**config.mk**
```make
export PLATFORM = ihp-sg13g2
export DESIGN_NAME = mem_port_arbiter
export DESIGN_NICKNAME = d
export VERILOG_FILES = /design/src/rtl/mem_arb_pkg.sv /design/src/rtl/arb_timeout_cnt.sv /design/src/rtl/mem_port_arbiter.sv
export SDC_FILE = /design/constraint.sdc
export NUM_CORES = 1
export LEC_CHECK = 0
export BUFFER_PORTS_ARGS = -buffer_cell sg13g2_buf_4
export CAP_MARGIN = 20
export CORE_MARGIN = 24
export CORE_UTILIZATION = 30
export CTS_CLUSTER_SIZE = 8
export DETAILED_ROUTE_END_ITERATION = 6
export MAX_ROUTING_LAYER = Metal4
export PLACE_DENSITY = 0.55
export SLEW_MARGIN = 20
export SYNTH_ARGS = -nofsm -noshare
export SYNTH_HDL_FRONTEND = slang
export SYNTH_SLANG_ARGS = --single-unit
```
**constraint.sdc**
```tcl
create_clock -name clk -period 1.1 [get_ports clk]
set_input_delay 0.22 -clock clk [delete_from_list [all_inputs] [get_ports clk]]
set_output_delay 0.22 -clock clk [all_outputs]
set_load 0.02 [all_outputs]
```
**src/rtl/mem_arb_pkg.sv**
```systemverilog
// Shared types and constants for the unified memory-port arbiter.
// Holds the FSM encoding, the fetch NOP substitute and default limits.
package mem_arb_pkg;

    typedef enum logic [2:0] {
        IDLE,
        REQ_I,
        REQ_D,
        WAIT_I,
        WAIT_D
    } arb_state_e;

    localparam logic [31:0] NOP_INSN      = 32'h0000_0013;
    localparam int          TIMEOUT_DEF   = 255;
    localparam int          MAX_D_RUN_DEF = 4;
    localparam int          CNT_W         = 16;

endpackage

```
**src/rtl/arb_timeout_cnt.sv**
```systemverilog
// Loadable up-counter with clear/enable and terminal-count compare; saturates at all-ones.
// Latency: count updates one cycle after clr/ld/en; tc is combinational from the count.
// Backpressure: none, purely a timer.
module arb_timeout_cnt
    import mem_arb_pkg::*;
#(
    parameter int W = CNT_W
) (
    input  logic         clk,
    input  logic         rst,
    input  logic         clr,
    input  logic         ld,
    input  logic [W-1:0] ld_val,
    input  logic         en,
    input  logic [W-1:0] term_val,
    output logic         tc
);

    logic [W-1:0] cnt_q;
    logic [W-1:0] cnt_d;

    always_comb begin
        cnt_d = cnt_q;
        if (clr) begin
            cnt_d = '0;
        end else if (ld) begin
            cnt_d = ld_val;
        end else if (en && (cnt_q != '1)) begin
            cnt_d = cnt_q + 1'b1;
        end
    end

    always_ff @(posedge clk) begin
        if (rst) begin
            cnt_q <= '0;
        end else begin
            cnt_q <= cnt_d;
        end
    end

    assign tc = (cnt_q == term_val);

endmodule

```
**src/rtl/mem_port_arbiter.sv**
```systemverilog
// Serialises fetch and load/store onto one memory port, data priority; ARB_STARVE_GUARD_EN adds a fetch starvation guard.
// Latency: 3 cycles minimum request-to-done (grant, request, wait), done registered.
// Backpressure: holds mem_req/addr stable while mem_ready=0; core stalls until its done pulse.
module mem_port_arbiter
    import mem_arb_pkg::*;
#(
    parameter int AW        = 32,
    parameter int DW        = 32,
    parameter int TIMEOUT   = TIMEOUT_DEF,
    parameter int MAX_D_RUN = MAX_D_RUN_DEF
) (
    input  logic          clk,
    input  logic          rst,
    input  logic          i_req,
    input  logic [AW-1:0] i_addr,
    output logic          i_done,
    output logic [DW-1:0] i_rdata,
    input  logic          d_req,
    input  logic          d_we,
    input  logic [AW-1:0] d_addr,
    input  logic [DW-1:0] d_wdata,
    output logic          d_done,
    output logic [DW-1:0] d_rdata,
    output logic          mem_req,
    output logic          mem_we,
    output logic [AW-1:0] mem_addr,
    output logic [DW-1:0] mem_wdata,
    input  logic          mem_ready,
    input  logic          mem_rvalid,
    input  logic [DW-1:0] mem_rdata,
    output logic          stall,
    output logic          err_timeout
);

    arb_state_e    state_q, state_d;
    logic [AW-1:0] addr_q, addr_d;
    logic          we_q, we_d;
    logic [DW-1:0] wdata_q, wdata_d;
    logic [DW-1:0] i_rdata_q, i_rdata_d;
    logic [DW-1:0] d_rdata_q, d_rdata_d;
    logic          i_done_q, i_done_d;
    logic          d_done_q, d_done_d;
    logic          err_q, err_d;
    logic          cnt_clr, cnt_en, cnt_tc;
    logic          grant_d, grant_i;

`ifdef ARB_STARVE_GUARD_EN
    logic [CNT_W-1:0] run_q, run_d;
    logic             force_i;

    // Once data has won MAX_D_RUN grants in a row over a waiting fetch, fetch goes next.
    assign force_i = i_req && (run_q >= CNT_W'(MAX_D_RUN));
    assign grant_d = d_req && !force_i;

    always_comb begin
        run_d = run_q;
        if (state_q == IDLE) begin
            if (grant_d) begin
                run_d = i_req ? run_q + 1'b1 : '0;
            end else if (i_req) begin
                run_d = '0;
            end
        end
    end

    always_ff @(posedge clk) begin
        if (rst) begin
            run_q <= '0;
        end else begin
            run_q <= run_d;
        end
    end
`else
    assign grant_d = d_req;
`endif
    assign grant_i = i_req && !grant_d;

    arb_timeout_cnt #(.W(CNT_W)) u_tmo (
        .clk      (clk),
        .rst      (rst),
        .clr      (cnt_clr),
        .ld       (1'b0),
        .ld_val   ('0),
        .en       (cnt_en),
        .term_val (CNT_W'(TIMEOUT - 1)),
        .tc       (cnt_tc)
    );

    always_comb begin
        state_d   = state_q;
        addr_d    = addr_q;
        we_d      = we_q;
        wdata_d   = wdata_q;
        i_rdata_d = i_rdata_q;
        d_rdata_d = d_rdata_q;
        i_done_d  = 1'b0;
        d_done_d  = 1'b0;
        err_d     = err_q;
        cnt_clr   = 1'b0;
        cnt_en    = 1'b0;
        unique case (state_q)
            IDLE: begin
                if (grant_d) begin
                    state_d = REQ_D;
                    addr_d  = d_addr;
                    we_d    = d_we;
                    wdata_d = d_wdata;
                end else if (grant_i) begin
                    state_d = REQ_I;
                    addr_d  = i_addr;
                    we_d    = 1'b0;
                    wdata_d = '0;
                end
            end
            REQ_I: begin
                if (mem_ready) begin
                    state_d = WAIT_I;
                    cnt_clr = 1'b1;
                end
            end
            REQ_D: begin
                if (mem_ready) begin
                    state_d = WAIT_D;
                    cnt_clr = 1'b1;
                end
            end
            WAIT_I: begin
                cnt_en = 1'b1;
                if (mem_rvalid) begin
                    i_rdata_d = mem_rdata;
                    i_done_d  = 1'b1;
                    state_d   = IDLE;
                end else if (cnt_tc) begin
                    // A lost fetch executes as a NOP so the core keeps running.
                    i_rdata_d = DW'(NOP_INSN);
                    i_done_d  = 1'b1;
                    err_d     = 1'b1;
                    state_d   = IDLE;
                end
            end
            WAIT_D: begin
                cnt_en = 1'b1;
                if (mem_rvalid) begin
                    d_rdata_d = mem_rdata;
                    d_done_d  = 1'b1;
                    state_d   = IDLE;
                end else if (cnt_tc) begin
                    d_rdata_d = '0;
                    d_done_d  = 1'b1;
                    err_d     = 1'b1;
                    state_d   = IDLE;
                end
            end
            default: state_d = IDLE;
        endcase
    end

    always_ff @(posedge clk) begin
        if (rst) begin
            state_q   <= IDLE;
            addr_q    <= '0;
            we_q      <= 1'b0;
            wdata_q   <= '0;
            i_rdata_q <= '0;
            d_rdata_q <= '0;
            i_done_q  <= 1'b0;
            d_done_q  <= 1'b0;
            err_q     <= 1'b0;
        end else begin
            state_q   <= state_d;
            addr_q    <= addr_d;
            we_q      <= we_d;
            wdata_q   <= wdata_d;
            i_rdata_q <= i_rdata_d;
            d_rdata_q <= d_rdata_d;
            i_done_q  <= i_done_d;
            d_done_q  <= d_done_d;
            err_q     <= err_d;
        end
    end

    assign mem_req     = (state_q == REQ_I) || (state_q == REQ_D);
    assign mem_we      = mem_req && we_q;
    assign mem_addr    = addr_q;
    assign mem_wdata   = wdata_q;
    assign i_done      = i_done_q;
    assign i_rdata     = i_rdata_q;
    assign d_done      = d_done_q;
    assign d_rdata     = d_rdata_q;
    assign err_timeout = err_q;
    assign stall       = (i_req && !i_done_q) || (d_req && !d_done_q);

endmodule

```
**ihp-sg13g2_excerpts/config.mk**
```make
# Some lines of ihp-sg13g2/config.mk
# A value set with ?= is a default, which the design's own settings replace.
export DONT_USE_CELLS += \
sg13g2_lgcp_1 \
sg13g2_sighold \
sg13g2_slgcp_1 \
sg13g2_dfrbp_2
export CORE_MARGIN ?= 17.5
export PLACE_DENSITY ?= 0.65
export MIN_ROUTING_LAYER    ?= Metal2
export MAX_ROUTING_LAYER    ?= Metal5
```
**ihp-sg13g2_excerpts/tech.lef**
```lef
# Some lines of ihp-sg13g2/lef/sg13g2_tech.lef
LAYER Metal1
  TYPE ROUTING ;
  DIRECTION HORIZONTAL ;
  PITCH 0.42 ;
  WIDTH 0.16 ;
END Metal1
LAYER Metal2
  TYPE ROUTING ;
  DIRECTION VERTICAL ;
  PITCH 0.48 ;
  WIDTH 0.20 ;
END Metal2
LAYER Metal3
  TYPE ROUTING ;
  DIRECTION HORIZONTAL ;
  PITCH 0.42 ;
  WIDTH 0.20 ;
END Metal3
LAYER Metal4
  TYPE ROUTING ;
  DIRECTION VERTICAL ;
  PITCH 0.48 ;
  WIDTH 0.20 ;
END Metal4
LAYER Metal5
  TYPE ROUTING ;
  DIRECTION HORIZONTAL ;
  PITCH 0.42 ;
  WIDTH 0.20 ;
END Metal5
# Some lines of ihp-sg13g2/lef/sg13g2_stdcell.lef
SITE CoreSite
  CLASS CORE ;
  SIZE 0.48 BY 3.78 ;
END CoreSite
```
**ihp-sg13g2_excerpts/setRC.tcl**
```tcl
# Some lines of ihp-sg13g2/setRC.tcl
# Resistance in kohm and capacitance in pF, per um of wire. Final timing uses extracted values instead.
set_layer_rc -layer Metal2 -resistance 2.53519E-03 -capacitance 1.69121E-04
set_layer_rc -layer Metal3 -resistance 1.54329E-03 -capacitance 1.82832E-04
set_layer_rc -layer Metal4 -resistance 6.31424E-04 -capacitance 1.66454E-04
set_layer_rc -layer Metal5 -resistance 6.84051E-04 -capacitance 8.57431E-05
set_wire_rc -signal -resistance 2.07259E-03 -capacitance 1.73072E-04
set_wire_rc -clock -resistance 2.48603E-03 -capacitance 1.44812E-04
```
**ihp-sg13g2_excerpts/cells.lib**
```liberty
/* An excerpt, not the whole library; the values are those that the flow read. Cells: for some kinds
   of gate, the type with the most total area after synthesis of the first run. It also covers part
   of the worst setup path after synthesis of the first run. Delay tables are given for some arcs of
   that path. The other tables are samples, cut to their first index points. Other cells, attributes
   and tables are omitted. */
/* ihp-sg13g2/lib/sg13g2_stdcell_typ_1p20V_25C.lib */
library (sg13g2_stdcell_typ_1p20V_25C) {
  delay_model : table_lookup;
  capacitive_load_unit (1,pf);
  leakage_power_unit : "1pW";
  time_unit : "1ns";
  voltage_unit : "1V";
  nom_temperature : 25;
  nom_voltage : 1.2;
  operating_conditions (sg13g2_stdcell_typ_1p20V_25C) {
    process : 1;
    temperature : 25;
    voltage : 1.2;
  }
  power_lut_template (POWER_7x7ds1) {
    variable_1 : input_transition_time;
    variable_2 : total_output_net_capacitance;
  }
  lu_table_template (TIMING_DELAY_7x7ds1) {
    variable_1 : input_net_transition;
    variable_2 : total_output_net_capacitance;
  }
  power_lut_template (passive_POWER_7x1ds1) {
    variable_1 : input_transition_time;
  }
  cell (sg13g2_a21oi_1) {
    area : 9.072;
    cell_leakage_power : 114.477;
    pin (Y) {
      direction : "output";
      function : "!((A1*A2)+B1)";
      max_capacitance : 0.3;
      internal_power () {
        related_pin : "B1";
        rise_power (POWER_7x7ds1) {
          index_1 ("0.0186, 0.0966");
          index_2 ("0.001, 0.0234, 0.039");
          values ( \
            "0.00220478, 0.00264468, 0.0026041", \
            "0.00214634, 0.00240001, 0.00244723" \
          );
        }
      }
    }
    pin (A1) {
      direction : "input";
      capacitance : 0.00301392;
    }
    pin (A2) {
      direction : "input";
      capacitance : 0.00304949;
    }
    pin (B1) {
      direction : "input";
      capacitance : 0.00287829;
    }
  }
  cell (sg13g2_a21oi_2) {
    area : 14.5152;
    pin (Y) {
      direction : "output";
      function : "!((A1*A2)+B1)";
      max_capacitance : 0.6;
      timing () {
        related_pin : "A1";
        timing_sense : negative_unate;
        timing_type : combinational;
        cell_fall (TIMING_DELAY_7x7ds1) {
          index_1 ("0.0186, 0.0966, 0.174, 0.3294, 0.6408, 1.263, 2.5074");
          index_2 ("0.001, 0.0468, 0.078, 0.1296, 0.216, 0.36, 0.6");
          values ( \
            "0.0360945, 0.133629, 0.197825, 0.303535, 0.480483, 0.774502, 1.26474", \
            "0.0637239, 0.17566, 0.240317, 0.346135, 0.522742, 0.817585, 1.30751", \
            "0.0806653, 0.212489, 0.280869, 0.38807, 0.564745, 0.85905, 1.34941", \
            "0.103948, 0.270867, 0.350547, 0.467041, 0.647822, 0.942339, 1.43191", \
            "0.136403, 0.357858, 0.45845, 0.598073, 0.801582, 1.10925, 1.60085", \
            "0.179835, 0.48178, 0.614215, 0.795996, 1.04603, 1.40259, 1.93011", \
            "0.237309, 0.647697, 0.831107, 1.07427, 1.40553, 1.85557, 2.48591" \
          );
        }
      }
    }
    pin (A1) {
      direction : "input";
      capacitance : 0.00581304;
    }
    pin (A2) {
      direction : "input";
      capacitance : 0.00608028;
    }
    pin (B1) {
      direction : "input";
      capacitance : 0.00564011;
    }
  }
  cell (sg13g2_buf_4) {
    area : 14.5152;
    pin (X) {
      direction : "output";
      function : "A";
      max_capacitance : 1.2;
      timing () {
        related_pin : "A";
        timing_sense : positive_unate;
        timing_type : combinational;
        cell_fall (TIMING_DELAY_7x7ds1) {
          index_1 ("0.0186, 0.0966, 0.174, 0.3294, 0.6408, 1.263, 2.5074");
          index_2 ("0.001, 0.0936, 0.156, 0.2592, 0.432, 0.72, 1.2");
          values ( \
            "0.0624446, 0.126646, 0.162059, 0.219971, 0.3164, 0.47678, 0.744084", \
            "0.0998451, 0.165055, 0.200625, 0.258456, 0.354944, 0.515315, 0.782426", \
            "0.124525, 0.191821, 0.227359, 0.285247, 0.381483, 0.541902, 0.809068", \
            "0.159644, 0.231784, 0.267445, 0.325087, 0.421314, 0.581694, 0.848629", \
            "0.206049, 0.287523, 0.324136, 0.381138, 0.476863, 0.636349, 0.903047", \
            "0.260422, 0.356317, 0.393672, 0.451581, 0.546171, 0.704788, 0.970741", \
            "0.316414, 0.433542, 0.476436, 0.536923, 0.632485, 0.792146, 1.05667" \
          );
        }
      }
    }
    pin (A) {
      direction : "input";
      capacitance : 0.00370215;
    }
  }
  cell (sg13g2_dfrbpq_1) {
    area : 48.9888;
    cell_leakage_power : 510.516;
    pin (Q) {
      direction : "output";
      function : "IQ";
      max_capacitance : 0.3;
    }
    pin (CLK) {
      direction : "input";
      capacitance : 0.00276968;
      internal_power () {
        rise_power (passive_POWER_7x1ds1) {
          index_1 ("0.0186, 0.0966, 0.174");
          values ( \
            "0.0110468, 0.0106605, 0.0106869" \
          );
        }
      }
    }
    pin (D) {
      direction : "input";
      capacitance : 0.00141962;
    }
    pin (RESET_B) {
      direction : "input";
      capacitance : 0.00508666;
    }
    ff (IQ,IQN) {
      clear : "RESET_B'";
      clocked_on : "CLK";
      next_state : "D";
    }
  }
  cell (sg13g2_nand2_1) {
    area : 7.2576;
    cell_leakage_power : 81.2456;
    pin (Y) {
      direction : "output";
      function : "!(A*B)";
      max_capacitance : 0.3;
    }
    pin (A) {
      direction : "input";
      capacitance : 0.00288593;
    }
    pin (B) {
      direction : "input";
      capacitance : 0.00297812;
    }
  }
  cell (sg13g2_nor2_1) {
    area : 7.2576;
    cell_leakage_power : 82.9235;
    pin (Y) {
      direction : "output";
      function : "!(A+B)";
      max_capacitance : 0.3;
    }
    pin (A) {
      direction : "input";
      capacitance : 0.00304068;
    }
    pin (B) {
      direction : "input";
      capacitance : 0.00291906;
    }
  }
  cell (sg13g2_o21ai_1) {
    area : 9.072;
    cell_leakage_power : 126.64;
    pin (Y) {
      direction : "output";
      function : "!((A1+A2)*B1)";
      max_capacitance : 0.3;
    }
    pin (A1) {
      direction : "input";
      capacitance : 0.00337155;
    }
    pin (A2) {
      direction : "input";
      capacitance : 0.0033406;
    }
    pin (B1) {
      direction : "input";
      capacitance : 0.00320963;
    }
  }
}
```
* The excerpt's cells in the synthesized netlist of the first run
** Instances and area
- dfrbpq_1 :: number 151, area 7397.3 µm²
- a21oi_1 :: number 131, area 1188.4 µm²
- nor2_1 :: number 119, area 863.7 µm²
- o21ai_1 :: number 67, area 607.8 µm²
- nand2_1 :: number 67, area 486.3 µm²
- buf_4 :: number 6, area 87.1 µm²
- a21oi_2 :: number 1, area 14.5 µm²
- other types (23) :: number 215, area 2023.6 µm²
- all cells :: number 757, area 12668.7 µm²

* Slew, load and delay along the worst setup path after synthesis of the first run
OpenSTA, ideal clock, no wires.
** Launch
- Kind :: reg2reg
- Launch clock arrival :: 0.0000 ns
** Arcs
- dfrbpq_1 :: pins CLK -> Q, edges rise -> fall, input slew 0.0000 ns, fanout 1, load capacitance 0.0026 pF, arc delay 0.1492 ns
- buf_2 :: pins A -> X, edges fall -> fall, input slew 0.0190 ns, fanout 7, load capacitance 0.0195 pF, arc delay 0.0861 ns
- or4_1 :: pins A -> X, edges fall -> fall, input slew 0.0425 ns, fanout 1, load capacitance 0.0054 pF, arc delay 0.2112 ns
- nor4_2 :: pins D -> Y, edges fall -> rise, input slew 0.0496 ns, fanout 2, load capacitance 0.0089 pF, arc delay 0.1197 ns
- a21oi_2 :: pins A1 -> Y, edges rise -> fall, input slew 0.1409 ns, fanout 3, load capacitance 0.0087 pF, arc delay 0.0941 ns
- buf_4 :: pins A -> X, edges fall -> fall, input slew 0.0649 ns, fanout 10, load capacitance 0.0325 pF, arc delay 0.1066 ns
- buf_4 :: pins A -> X, edges fall -> fall, input slew 0.0405 ns, fanout 10, load capacitance 0.0325 pF, arc delay 0.0949 ns
- o21ai_1 :: pins A1 -> Y, edges fall -> rise, input slew 0.0399 ns, fanout 1, load capacitance 0.0031 pF, arc delay 0.0894 ns
- a21oi_1 :: pins A2 -> Y, edges rise -> fall, input slew 0.0794 ns, fanout 1, load capacitance 0.0014 pF, arc delay 0.0681 ns
** At the end point
- Arrival :: 1.0194 ns
- Data required time :: 0.9740 ns
- Slack :: -0.0454 ns

==> impl_metrics.py, run 1 <==
metrics = {
    "global_route": {
        "initial_antenna_violation_count": 0,
        "grt_pass1_vias": 7416,
        "groute.usage.overall": 0.102,
        "grt_util_metal4": 0,
        "leftover_overflow_at_the_end_of_global_routing": 0,
        "metal3_usage": 0.138,
        "largest_net_degree_at_the_start_of_global_routing": 17,
        "grt_busiest_layer": "Metal2",
        "grt_pass1_wl_mm": 53.5,
        "grtUsagemetal2": 0.156,
    },
    "timing": {
        "finalSetupViolations": 135,
        "tightestPinTransition_ns": 0.230,
        "fmax_ghz": 0.757,
        "timing.setup.tns_ns": -11.06,
        "hold_viol": 0,
        "timing.final.crit_period_ns": 1.32,
        "fin_crit_sh": 1.20,
        "setup_slack_ns": -0.221,
        "timing.slew.headroom": 0.908,
        "worst_clock_skew_ns": 0.00509,
        "drv_fanout": 1,
        "rsz0062_at_grt": "true",
        "drv_slew": 0,
    },
    "floorplanning": {
        "floorplan.tapcells": 0,
        "ios": 269,
        "start_util": 0.308,
        "die_x_um": 254,
        "design.die.area_um2": 64300,
        "placementRows": 53,
        "die_height_um": 254,
        "design.core.area_um2": 41200,
    },
    "pwr": {
        "swShare": 0.185,
        "cell_internal_pwr_mw": 13.3,
        "share_clk_of_total_power": 0.386,
        "cellLeakagePower_nw": 1430,
        "combPwrFrac": 0.132,
        "vdd_ir_drop_max_mv": 44.5,
        "total_power_density_per_cell_area_nw_per_um2": 761,
        "p_switching_mw": 3.02,
        "share_seq_of_total_power": 0.482,
    },
    "yosys": {
        "netlist-cell-type-count": 30,
        "netlist.top_cell.by_area": "sg13g2_dfrbpq_1",
        "synth-warning-count": 1,
        "share_of_yosys_cell_area_claimed_by_the_top_area_cell_type": 0.584,
        "post_synth.cell_area_avg_um2": 16.7,
        "synthFlopType": "sg13g2_dfrbpq_1",
        "seq_area_frac_synth": 0.584,
        "leading_post_synthesis_cells_by_cell_area": "sg13g2_dfrbpq_1 (58%), sg13g2_a21oi_1 (9.4%), sg13g2_nor2_1 (6.8%)",
        "synth_commonest_cells": "sg13g2_dfrbpq_1 (151), sg13g2_a21oi_1 (131), sg13g2_nor2_1 (119)",
        "mappedNetlistArea_um2": 12700,
        "yosys.cell_count.top_type": "sg13g2_dfrbpq_1",
        "postSynthRegisterBits": 151,
        "synthCells": 757,
    },
    "cts": {
        "tritoncts": "built",
        "clockBufferDepth": 3,
        "numCtsBuffers": 49,
        "cts_max_level": 5,
        "clk_transition_reported_paths_ns": 0.03,
        "clk-insertion-delay-late_ns": 0.37,
        "cts_root_buffer": "sg13g2_buf_8",
        "clock-sinks": 151,
    },
    "hold_path": {
        "min-delay-path-class": "primary input to flop",
        "timing.hold.worst.start": "mem_rdata[26]",
        "hold_depth": 3,
    },
    "worst_setup_path": {
        "setup.reg_to_reg.worst_slack_ns": -0.18,
        "worst_setup_path_startpoint": "state_q[1]",
        "critical_path.cell_chain": "buf_8 -> xnor2_1 -> nor2_2 -> buf_8 -> and2_1 -> buf_8",
        "worstSetupEndpointType": "output port",
        "critPathArrivalTime_ns": 1.10,
        "crit_path_max_fanout": 4,
        "critPathLaunchType": "flop",
        "crit-reg2reg-launch": "state_q[1]",
        "timing.setup.critical_path_class": "flop to output port",
        "critical_path.most_common_cell": "sg13g2_buf_8",
        "crit_slowest_cell": "sg13g2_dfrbpq_2",
        "critPathMaxStageDelay_ns": 0.19,
        "worst-endpoint-required_ns": 0.88,
        "worst_r2r_path_depth": 8,
    },
    "placed_design": {
        "detailedPlacementHpwl_mm": 29.5,
        "gp_congestion": 0.786,
        "port-buffer-count": 268,
        "place_area_um2": 18600,
    },
    "routing": {
        "routedLengthmetal2_mm": 17.3,
        "route.detailed.wl_per_inst_um": 27.0,
        "detail-route-antenna-nets": 0,
        "first_pass_iters": 4,
        "remaining_drc_errors": 0,
        "first_drt_iteration_drcs": 241,
        "wl_metal3_mm": 18.9,
        "avgViaCountPerCell": 5.03,
        "routed_wl_mm": 36.4,
        "detailed_route_via_count": 6762,
        "routed-wl-metal4_um": 168,
    },
    "final_layout": {
        "layout.filler_cells": 2295,
        "antennaDiodeCount": 0,
        "sequential_cell_area_um2": 7410,
        "layout-area-overhead-vs-synth_pct": 69.3,
        "final_layout_size_suffix_gt1_frac": 0.356,
        "fin_area_um2": 21500,
        "multi_input_area_um2": 4870,
        "nNetsFinal": 1472,
        "final_util": 0.521,
    },
    "job": {
        "timing.max_cap.violations": 0,
    },
    "outcome": {
        "violations_in_the_final_reports": "max-fanout violations, negative setup slack",
        "run_status": "finished, violations left",
    },
}
[cell type report]
type	instances	area share
flip-flops and latches	151	0.345
repair buffers	448	0.300
multi-input cells	519	0.227
clock buffers	50	0.0704
tie cells	151	0.0511
inverters	17	0.00431
clock inverters	9	0.00228
[critical path, delay by kind of cell (launching register included)]
kind | cells | cell delay, ns
and+or+nand+nor | 2 | 0.19
xor gates and xnor gates | 1 | 0.11
DFF | 1 | 0.19
buffers and inverters | 3 | 0.25
[layer usage]
layer	share of wire	vias up
Metal2	0.48	2998
Metal5	0	-
Metal1	-	3728
Metal4	0.0046	0
Metal3	0.52	36
[logic make-up (layout without fill, tap and decap cells)]
group	after synthesis	count (layout)	synth area share
AOI/OAI and AO/OA	240	240	0.180
xor gates and xnor gates	5	5	0.00573
buffers and inverters	86	524	0.0528
DFF	151	151	0.584
muxes	2	2	0.00286
other	1	151	0.000573
and+or+nand+nor	272	272	0.174
[final timing paths]
path                                   endpoint
worst max-delay path                     mem_we
worst min-delay path                i_rdata[26]
worst min register to register     mem_addr[15]
worst max register to register  u_tmo.cnt_q[13]
[power by group through the flow]
stage	clock, mW	sequential, mW	combinational, mW
after floorplan	0	8.02	0.612
after global placement	0	7.90	1.68
after detailed placement	0	7.91	1.68
after CTS	6.44	7.85	1.79
after global routing	6.71	7.87	2.32
final	6.30	7.86	2.16
[what timing repair did]
| action | CTS | global route |
|---|---|---|
| hold buffers | 0 | 0 |
| endpoints found under the setup margin | 147 | 154 |
| pin swaps | 68 | 66 |
| gates resized for setup | 43 | 108 |
| setup buffers | 15 | 25 |
| hold endpoints to repair | 0 | 0 |
[sequential cells by signal (all words and copies together), names as in the netlist]
name         cells
d_rdata         32
i_rdata         32
mem_addr        32
mem_wdata       32
u_tmo.cnt_q     16
state_q          3
d_done           1
err_timeout      1
i_done           1
we_q             1
[layout by cell type, fill, tap and decap left out, drive strengths merged]
| cell type | Yosys | layout |
|---|---|---|
| a21o | 1 | 1 |
| buf | 69 | 498 |
| a21oi | 132 | 132 |
| a22oi | 34 | 34 |
| xor2 | 3 | 3 |
| xnor2 | 2 | 2 |
| or4 | 2 | 2 |
| nand2b | 2 | 2 |
| and4 | 4 | 4 |
| or2 | 4 | 4 |
| nor3 | 13 | 13 |
| nand4 | 8 | 8 |
| nor2 | 120 | 120 |
| nor4 | 1 | 1 |
| tiehi | 1 | 151 |
| inv | 17 | 26 |
| o21ai | 67 | 67 |
| mux2 | 2 | 2 |
| nor2b | 35 | 35 |
| nand2 | 67 | 67 |
| a221oi | 6 | 6 |
| and2 | 6 | 6 |
| nand3b | 1 | 1 |
| and3 | 3 | 3 |
| dfrbpq | 151 | 151 |
| nand3 | 6 | 6 |
[metrics by stage]
stage	hold WS [ns]	power (mW)	cells	setup WS, ns
4_1_cts	0.000460	16.1	1323	-0.243
3_5_place_dp	0.297	9.59	1249	-0.211
2_1_floorplan	0.280	8.63	907	-0.0350
5_1_grt	0.000611	16.9	1345	-0.297
3_3_place_gp	0.294	9.58	1249	-0.189
6_report	0.0250	16.3	1345	-0.221
Note: power is estimated with default switching activity, not from simulation.
==> run 2, diff against run 1 <==
--- a/config.mk
+++ b/config.mk
@@ -8,11 +8,12 @@
 export BUFFER_PORTS_ARGS = -buffer_cell sg13g2_buf_4
 export CAP_MARGIN = 20
 export CORE_MARGIN = 24
-export CORE_UTILIZATION = 30
+export CORE_UTILIZATION = 46
 export CTS_CLUSTER_SIZE = 8
 export DETAILED_ROUTE_END_ITERATION = 6
 export MAX_ROUTING_LAYER = Metal4
-export PLACE_DENSITY = 0.55
+export PLACE_DENSITY_LB_ADDON = 0.25
+export SKIP_CTS_REPAIR_TIMING = 1
 export SLEW_MARGIN = 20
 export SYNTH_ARGS = -nofsm -noshare
 export SYNTH_HDL_FRONTEND = slang
==> impl_metrics.py, run 2 (synthesis gave the netlist of run 1 again) <==
metrics = {
    "outcome": {
        "run_status": "finished, violations left",
        "violations_in_the_final_reports": "max-fanout violations, negative setup slack",
    },
    "floorplanning": {
        "die_height_um": 214,
        "placementRows": 43,
        "design.core.area_um2": 26900,
        "ios": 269,
        "design.die.area_um2": 45800,
        "start_util": 0.471,
        "die_x_um": 214,
        "floorplan.tapcells": 0,
    },
    "timing": {
        "worst_clock_skew_ns": 0.00810,
        "fin_crit_sh": 1.21,
        "drv_slew": 0,
        "drv_fanout": 1,
        "finalSetupViolations": 153,
        "setup_slack_ns": -0.234,
        "timing.setup.tns_ns": -15.35,
        "fmax_ghz": 0.750,
        "timing.final.crit_period_ns": 1.33,
        "timing.slew.headroom": 0.915,
        "hold_viol": 0,
        "holdWs_ns": 0.0310,
        "rsz0062_at_grt": "true",
        "tightestPinTransition_ns": 0.212,
    },
    "final_layout": {
        "layout.filler_cells": 948,
        "finish.cell_count_without_fillers": 1340,
        "layout_commonest_cell": "sg13g2_buf_4",
        "antennaDiodeCount": 0,
        "nNetsFinal": 1468,
        "multi_input_area_um2": 5040,
        "layout_common_cells": "sg13g2_buf_4 (276), sg13g2_tiehi (151), sg13g2_dfrbpq_1 (145)",
        "final_layout_size_suffix_gt1_frac": 0.382,
        "layout-area-overhead-vs-synth_pct": 70.6,
        "sequential_cell_area_um2": 7410,
    },
    "worst_setup_path": {
        "crit_path_max_fanout": 3,
        "cp_top_family": "buffers and inverters",
        "critPathLaunchType": "flop",
        "critical_path.cell_chain": "buf_8 -> xnor2_1 -> nor2_2 -> buf_2 -> and2_1 -> buf_8",
        "worstSetupEndpointType": "output port",
        "worstPathBufferInverterCount": 3,
        "worst-endpoint-required_ns": 0.88,
        "crit_slowest_cell": "sg13g2_dfrbpq_2",
        "timing.setup.critical_path_class": "flop to output port",
        "critical_path.most_common_cell": "sg13g2_buf_8",
        "critPathArrivalTime_ns": 1.11,
        "critPathMaxStageDelay_ns": 0.20,
    },
    "placed_design": {
        "pre_cts_ws_ns": -0.203,
        "port-buffer-count": 268,
        "detailedPlacementHpwl_mm": 28.4,
        "gp_congestion": 0.791,
        "place.detailed.instances": 1245,
    },
    "cts": {
        "clk-insertion-delay-late_ns": 0.37,
        "clockBufferDepth": 3,
        "clk_transition_reported_paths_ns": 0.03,
        "clock-sinks": 151,
        "tritoncts": "built",
        "numCtsBuffers": 49,
        "cts_max_level": 5,
        "cts_root_buffer": "sg13g2_buf_8",
    },
    "global_route": {
        "groute.usage.overall": 0.141,
        "leftover_overflow_at_the_end_of_global_routing": 0,
        "largest_net_degree_at_the_start_of_global_routing": 17,
        "initial_antenna_violation_count": 0,
        "grt_pass1_wl_mm": 52.3,
        "grt_pass1_vias": 7143,
    },
    "routing": {
        "first_drt_iteration_drcs": 468,
        "first_pass_iters": 6,
        "detailed_route_via_count": 7603,
        "route.detailed.wl_per_inst_um": 31.8,
        "routed_wl_mm": 42.6,
        "remaining_drc_errors": 0,
        "avgViaCountPerCell": 5.67,
        "detail-route-antenna-nets": 0,
    },
    "pwr": {
        "cellLeakagePower_nw": 573,
        "total_power_density_per_cell_area_nw_per_um2": 773,
        "vdd_ir_drop_max_mv": 28.3,
        "total_power_mw": 16.7,
    },
    "hold_path": {
        "min-delay-path-class": "primary input to flop",
    },
    "job": {
        "timing.max_cap.violations": 0,
    },
}
[run 2: worst min-delay path: cells and delay by family]
| family | cells | cell delay (ns) |
|---|---|---|
| AOI/OAI and AO/OA | 1 | 0.05 |
| and+or+nand+nor | 1 | 0.03 |
| buffers and inverters | 1 | 0.06 |
[run 2: power by group]
group	internal (mW)	switching (mW)	total (mW)
registers	7.76	0.124	7.89
logic	1.33	1.17	2.49
clock network	4.33	1.99	6.32
[run 2: layout make-up]
type                       count  share of cell area
clock inverter                 9             0.00227
timing repair buffer         444               0.297
sequential                   151               0.343
clock buffer                  49              0.0696
multi-input combinational    519               0.233
inverter                      17             0.00428
tie                          151              0.0507
[run 2: per-stage QoR]
step	cell area [um2]	util
after floorplan	13800	-
after global placement	18400	0.684
after detailed placement	18400	0.685
after CTS	20000	0.742
after global routing	21600	0.803
final	21600	0.803
[run 2: path summary, 6_finish.rpt]
kind / startpoint / end / slack, ns / cells past startpoint
worst max-delay path: state_q[0] / mem_we / -0.23 / 6
worst min-delay path: mem_rdata[29] / d_rdata[29] / 0.03 / 3
worst max register to register: u_tmo.cnt_q[5] / i_rdata[9] / -0.17 / 8
worst min register to register: i_rdata[26] / i_rdata[26] / 0.30 / 2
[run 2: metal layers]
metal,global-route usage,up-vias,routed length (um)
Metal1,-,3723,-
Metal4,0.00146,0,1890
Metal5,-,-,0
Metal3,0.168,263,18800
Metal2,0.245,3617,21900
==> run 3, diff against run 2 <==
--- a/config.mk
+++ b/config.mk
@@ -7,14 +7,14 @@
 export LEC_CHECK = 0
 export BUFFER_PORTS_ARGS = -buffer_cell sg13g2_buf_4
 export CAP_MARGIN = 20
-export CORE_MARGIN = 24
+export CORE_MARGIN = 22
 export CORE_UTILIZATION = 46
 export CTS_CLUSTER_SIZE = 8
 export DETAILED_ROUTE_END_ITERATION = 6
 export MAX_ROUTING_LAYER = Metal4
 export PLACE_DENSITY_LB_ADDON = 0.25
 export SKIP_CTS_REPAIR_TIMING = 1
-export SLEW_MARGIN = 20
+export SLEW_MARGIN = 40
 export SYNTH_ARGS = -nofsm -noshare
 export SYNTH_HDL_FRONTEND = slang
 export SYNTH_SLANG_ARGS = --single-unit
==> impl_metrics.py, run 3 (synthesis gave the netlist of run 1 again) <==
metrics = {
    "cts": {
        "clock-sinks": 151,
        "tritoncts": "built",
        "numCtsBuffers": 49,
        "cts_max_level": 5,
        "clk-insertion-delay-late_ns": 0.37,
        "clockBufferDepth": 3,
        "cts_root_buffer": "sg13g2_buf_8",
        "clk_transition_reported_paths_ns": 0.03,
    },
    "global_route": {
        "groute.usage.overall": 0.143,
        "leftover_overflow_at_the_end_of_global_routing": 0,
        "largest_net_degree_at_the_start_of_global_routing": 17,
        "grt_pass1_wl_mm": 51.5,
        "initial_antenna_violation_count": 0,
        "grt_pass1_vias": 7113,
    },
    "placed_design": {
        "gp_congestion": 0.796,
        "place_area_um2": 18500,
        "detailedPlacementHpwl_mm": 27.6,
        "port-buffer-count": 268,
        "pre_cts_ws_ns": -0.199,
    },
    "timing": {
        "holdWs_ns": 0.0234,
        "fin_crit_sh": 1.19,
        "rsz0062_at_grt": "true",
        "setup_slack_ns": -0.209,
        "drv_slew": 0,
        "hold_viol": 0,
        "timing.final.crit_period_ns": 1.31,
        "timing.slew.headroom": 0.904,
        "tightestPinTransition_ns": 0.241,
        "drv_fanout": 1,
        "fmax_ghz": 0.764,
        "worst_clock_skew_ns": 0.00513,
        "finalSetupViolations": 103,
    },
    "worst_setup_path": {
        "cp_top_family": "buffers and inverters",
        "crit_path_max_fanout": 5,
        "critPathLaunchType": "flop",
        "worstPathBufferInverterCount": 3,
        "critPathArrivalTime_ns": 1.09,
        "worstSetupEndpointType": "output port",
        "critPathMaxStageDelay_ns": 0.19,
        "critical_path.most_common_cell": "sg13g2_buf_8",
        "timing.setup.critical_path_class": "flop to output port",
        "crit_slowest_cell": "sg13g2_dfrbpq_2",
        "critical_path.cell_chain": "buf_8 -> xnor2_1 -> nor2_2 -> buf_2 -> and2_1 -> buf_8",
        "worst-endpoint-required_ns": 0.88,
    },
    "job": {
        "timing.max_cap.violations": 0,
    },
    "floorplanning": {
        "floorplan.tapcells": 0,
        "placementRows": 43,
        "die_height_um": 210,
        "design.die.area_um2": 44100,
        "design.core.area_um2": 26900,
        "die_x_um": 210,
        "start_util": 0.471,
        "ios": 269,
    },
    "final_layout": {
        "layout-area-overhead-vs-synth_pct": 63.2,
        "final_util": 0.768,
        "layout_commonest_cell": "sg13g2_buf_4",
        "antennaDiodeCount": 0,
        "layout_common_cells": "sg13g2_buf_4 (273), sg13g2_tiehi (151), sg13g2_dfrbpq_1 (146)",
        "nNetsFinal": 1449,
        "fin_area_um2": 20700,
        "final_layout_size_suffix_gt1_frac": 0.315,
    },
    "pwr": {
        "total_power_density_per_cell_area_nw_per_um2": 770,
        "cellLeakagePower_nw": 587,
        "vdd_ir_drop_max_mv": 9.57,
        "total_power_mw": 15.9,
    },
    "outcome": {
        "run_status": "finished, violations left",
        "violations_in_the_final_reports": "max-fanout violations, negative setup slack",
    },
    "hold_path": {
        "min-delay-path-class": "primary input to flop",
    },
    "routing": {
        "remaining_drc_errors": 0,
        "avgViaCountPerCell": 5.30,
        "routed-wl-metal4_um": 759,
        "first_drt_iteration_drcs": 375,
        "wl_metal3_mm": 16.4,
        "routedLengthmetal2_mm": 18.0,
        "route.detailed.wl_per_inst_um": 26.6,
        "detail-route-antenna-nets": 0,
        "detailed_route_via_count": 7002,
        "routed_wl_mm": 35.2,
        "first_pass_iters": 5,
    },
}
==> run 3: power breakdown <==
part	internal (mW)	switching, mW	total, mW
Sequential	7.76	0.0898	7.85
Clock	4.34	1.97	6.31
Combinational	0.886	0.872	1.76
Total	13.0	2.93	15.9
==> run 3: stage by stage <==
stage / TNS, ns / instances
6_report: -12.28 / 1322
2_1_floorplan: -0.602 / 907
3_5_place_dp: -11.97 / 1244
5_1_grt: -24.84 / 1322
3_3_place_gp: -5.41 / 1242
4_1_cts: -11.96 / 1303
==> run 3: area by class of cell <==
cell class / instances / area, um2
clock buffers: 50 / 1510
clock inverters: 9 / 49.0
fillers: 1107 / 6230
inverters: 17 / 92.5
multi-input cells: 519 / 4690
flip-flops and latches: 151 / 7410
tie cells: 151 / 1100
repair buffers: 425 / 5840
==> run 3: tightest hold or removal path, delay by kind of cell <==
kind,cells,cell delay (ns)
buffers and inverters,1,0.06
AOI/OAI and AO/OA,1,0.05
and+or+nand+nor,1,0.03
==> run 3: routing by layer <==
metal / global-route usage / part of all wire / up-vias
Metal3: 0.171 / 0.47 / 130
Metal1: - / - / 3679
Metal2: 0.247 / 0.51 / 3193
Metal5: - / 0 / -
Metal4: 0.00210 / 0.022 / 0
==> run 3: path summary, 6_finish.rpt <==
kind	startpoint	endpoint	slack, ns	cells past startpoint
setup / recovery	state_q[1]	mem_we	-0.21	6
hold / removal	mem_rdata[11]	i_rdata[11]	0.02	3
setup reg to reg	u_tmo.cnt_q[1]	i_rdata[21]	-0.17	7
hold reg to reg	err_timeout	err_timeout	0.30	2
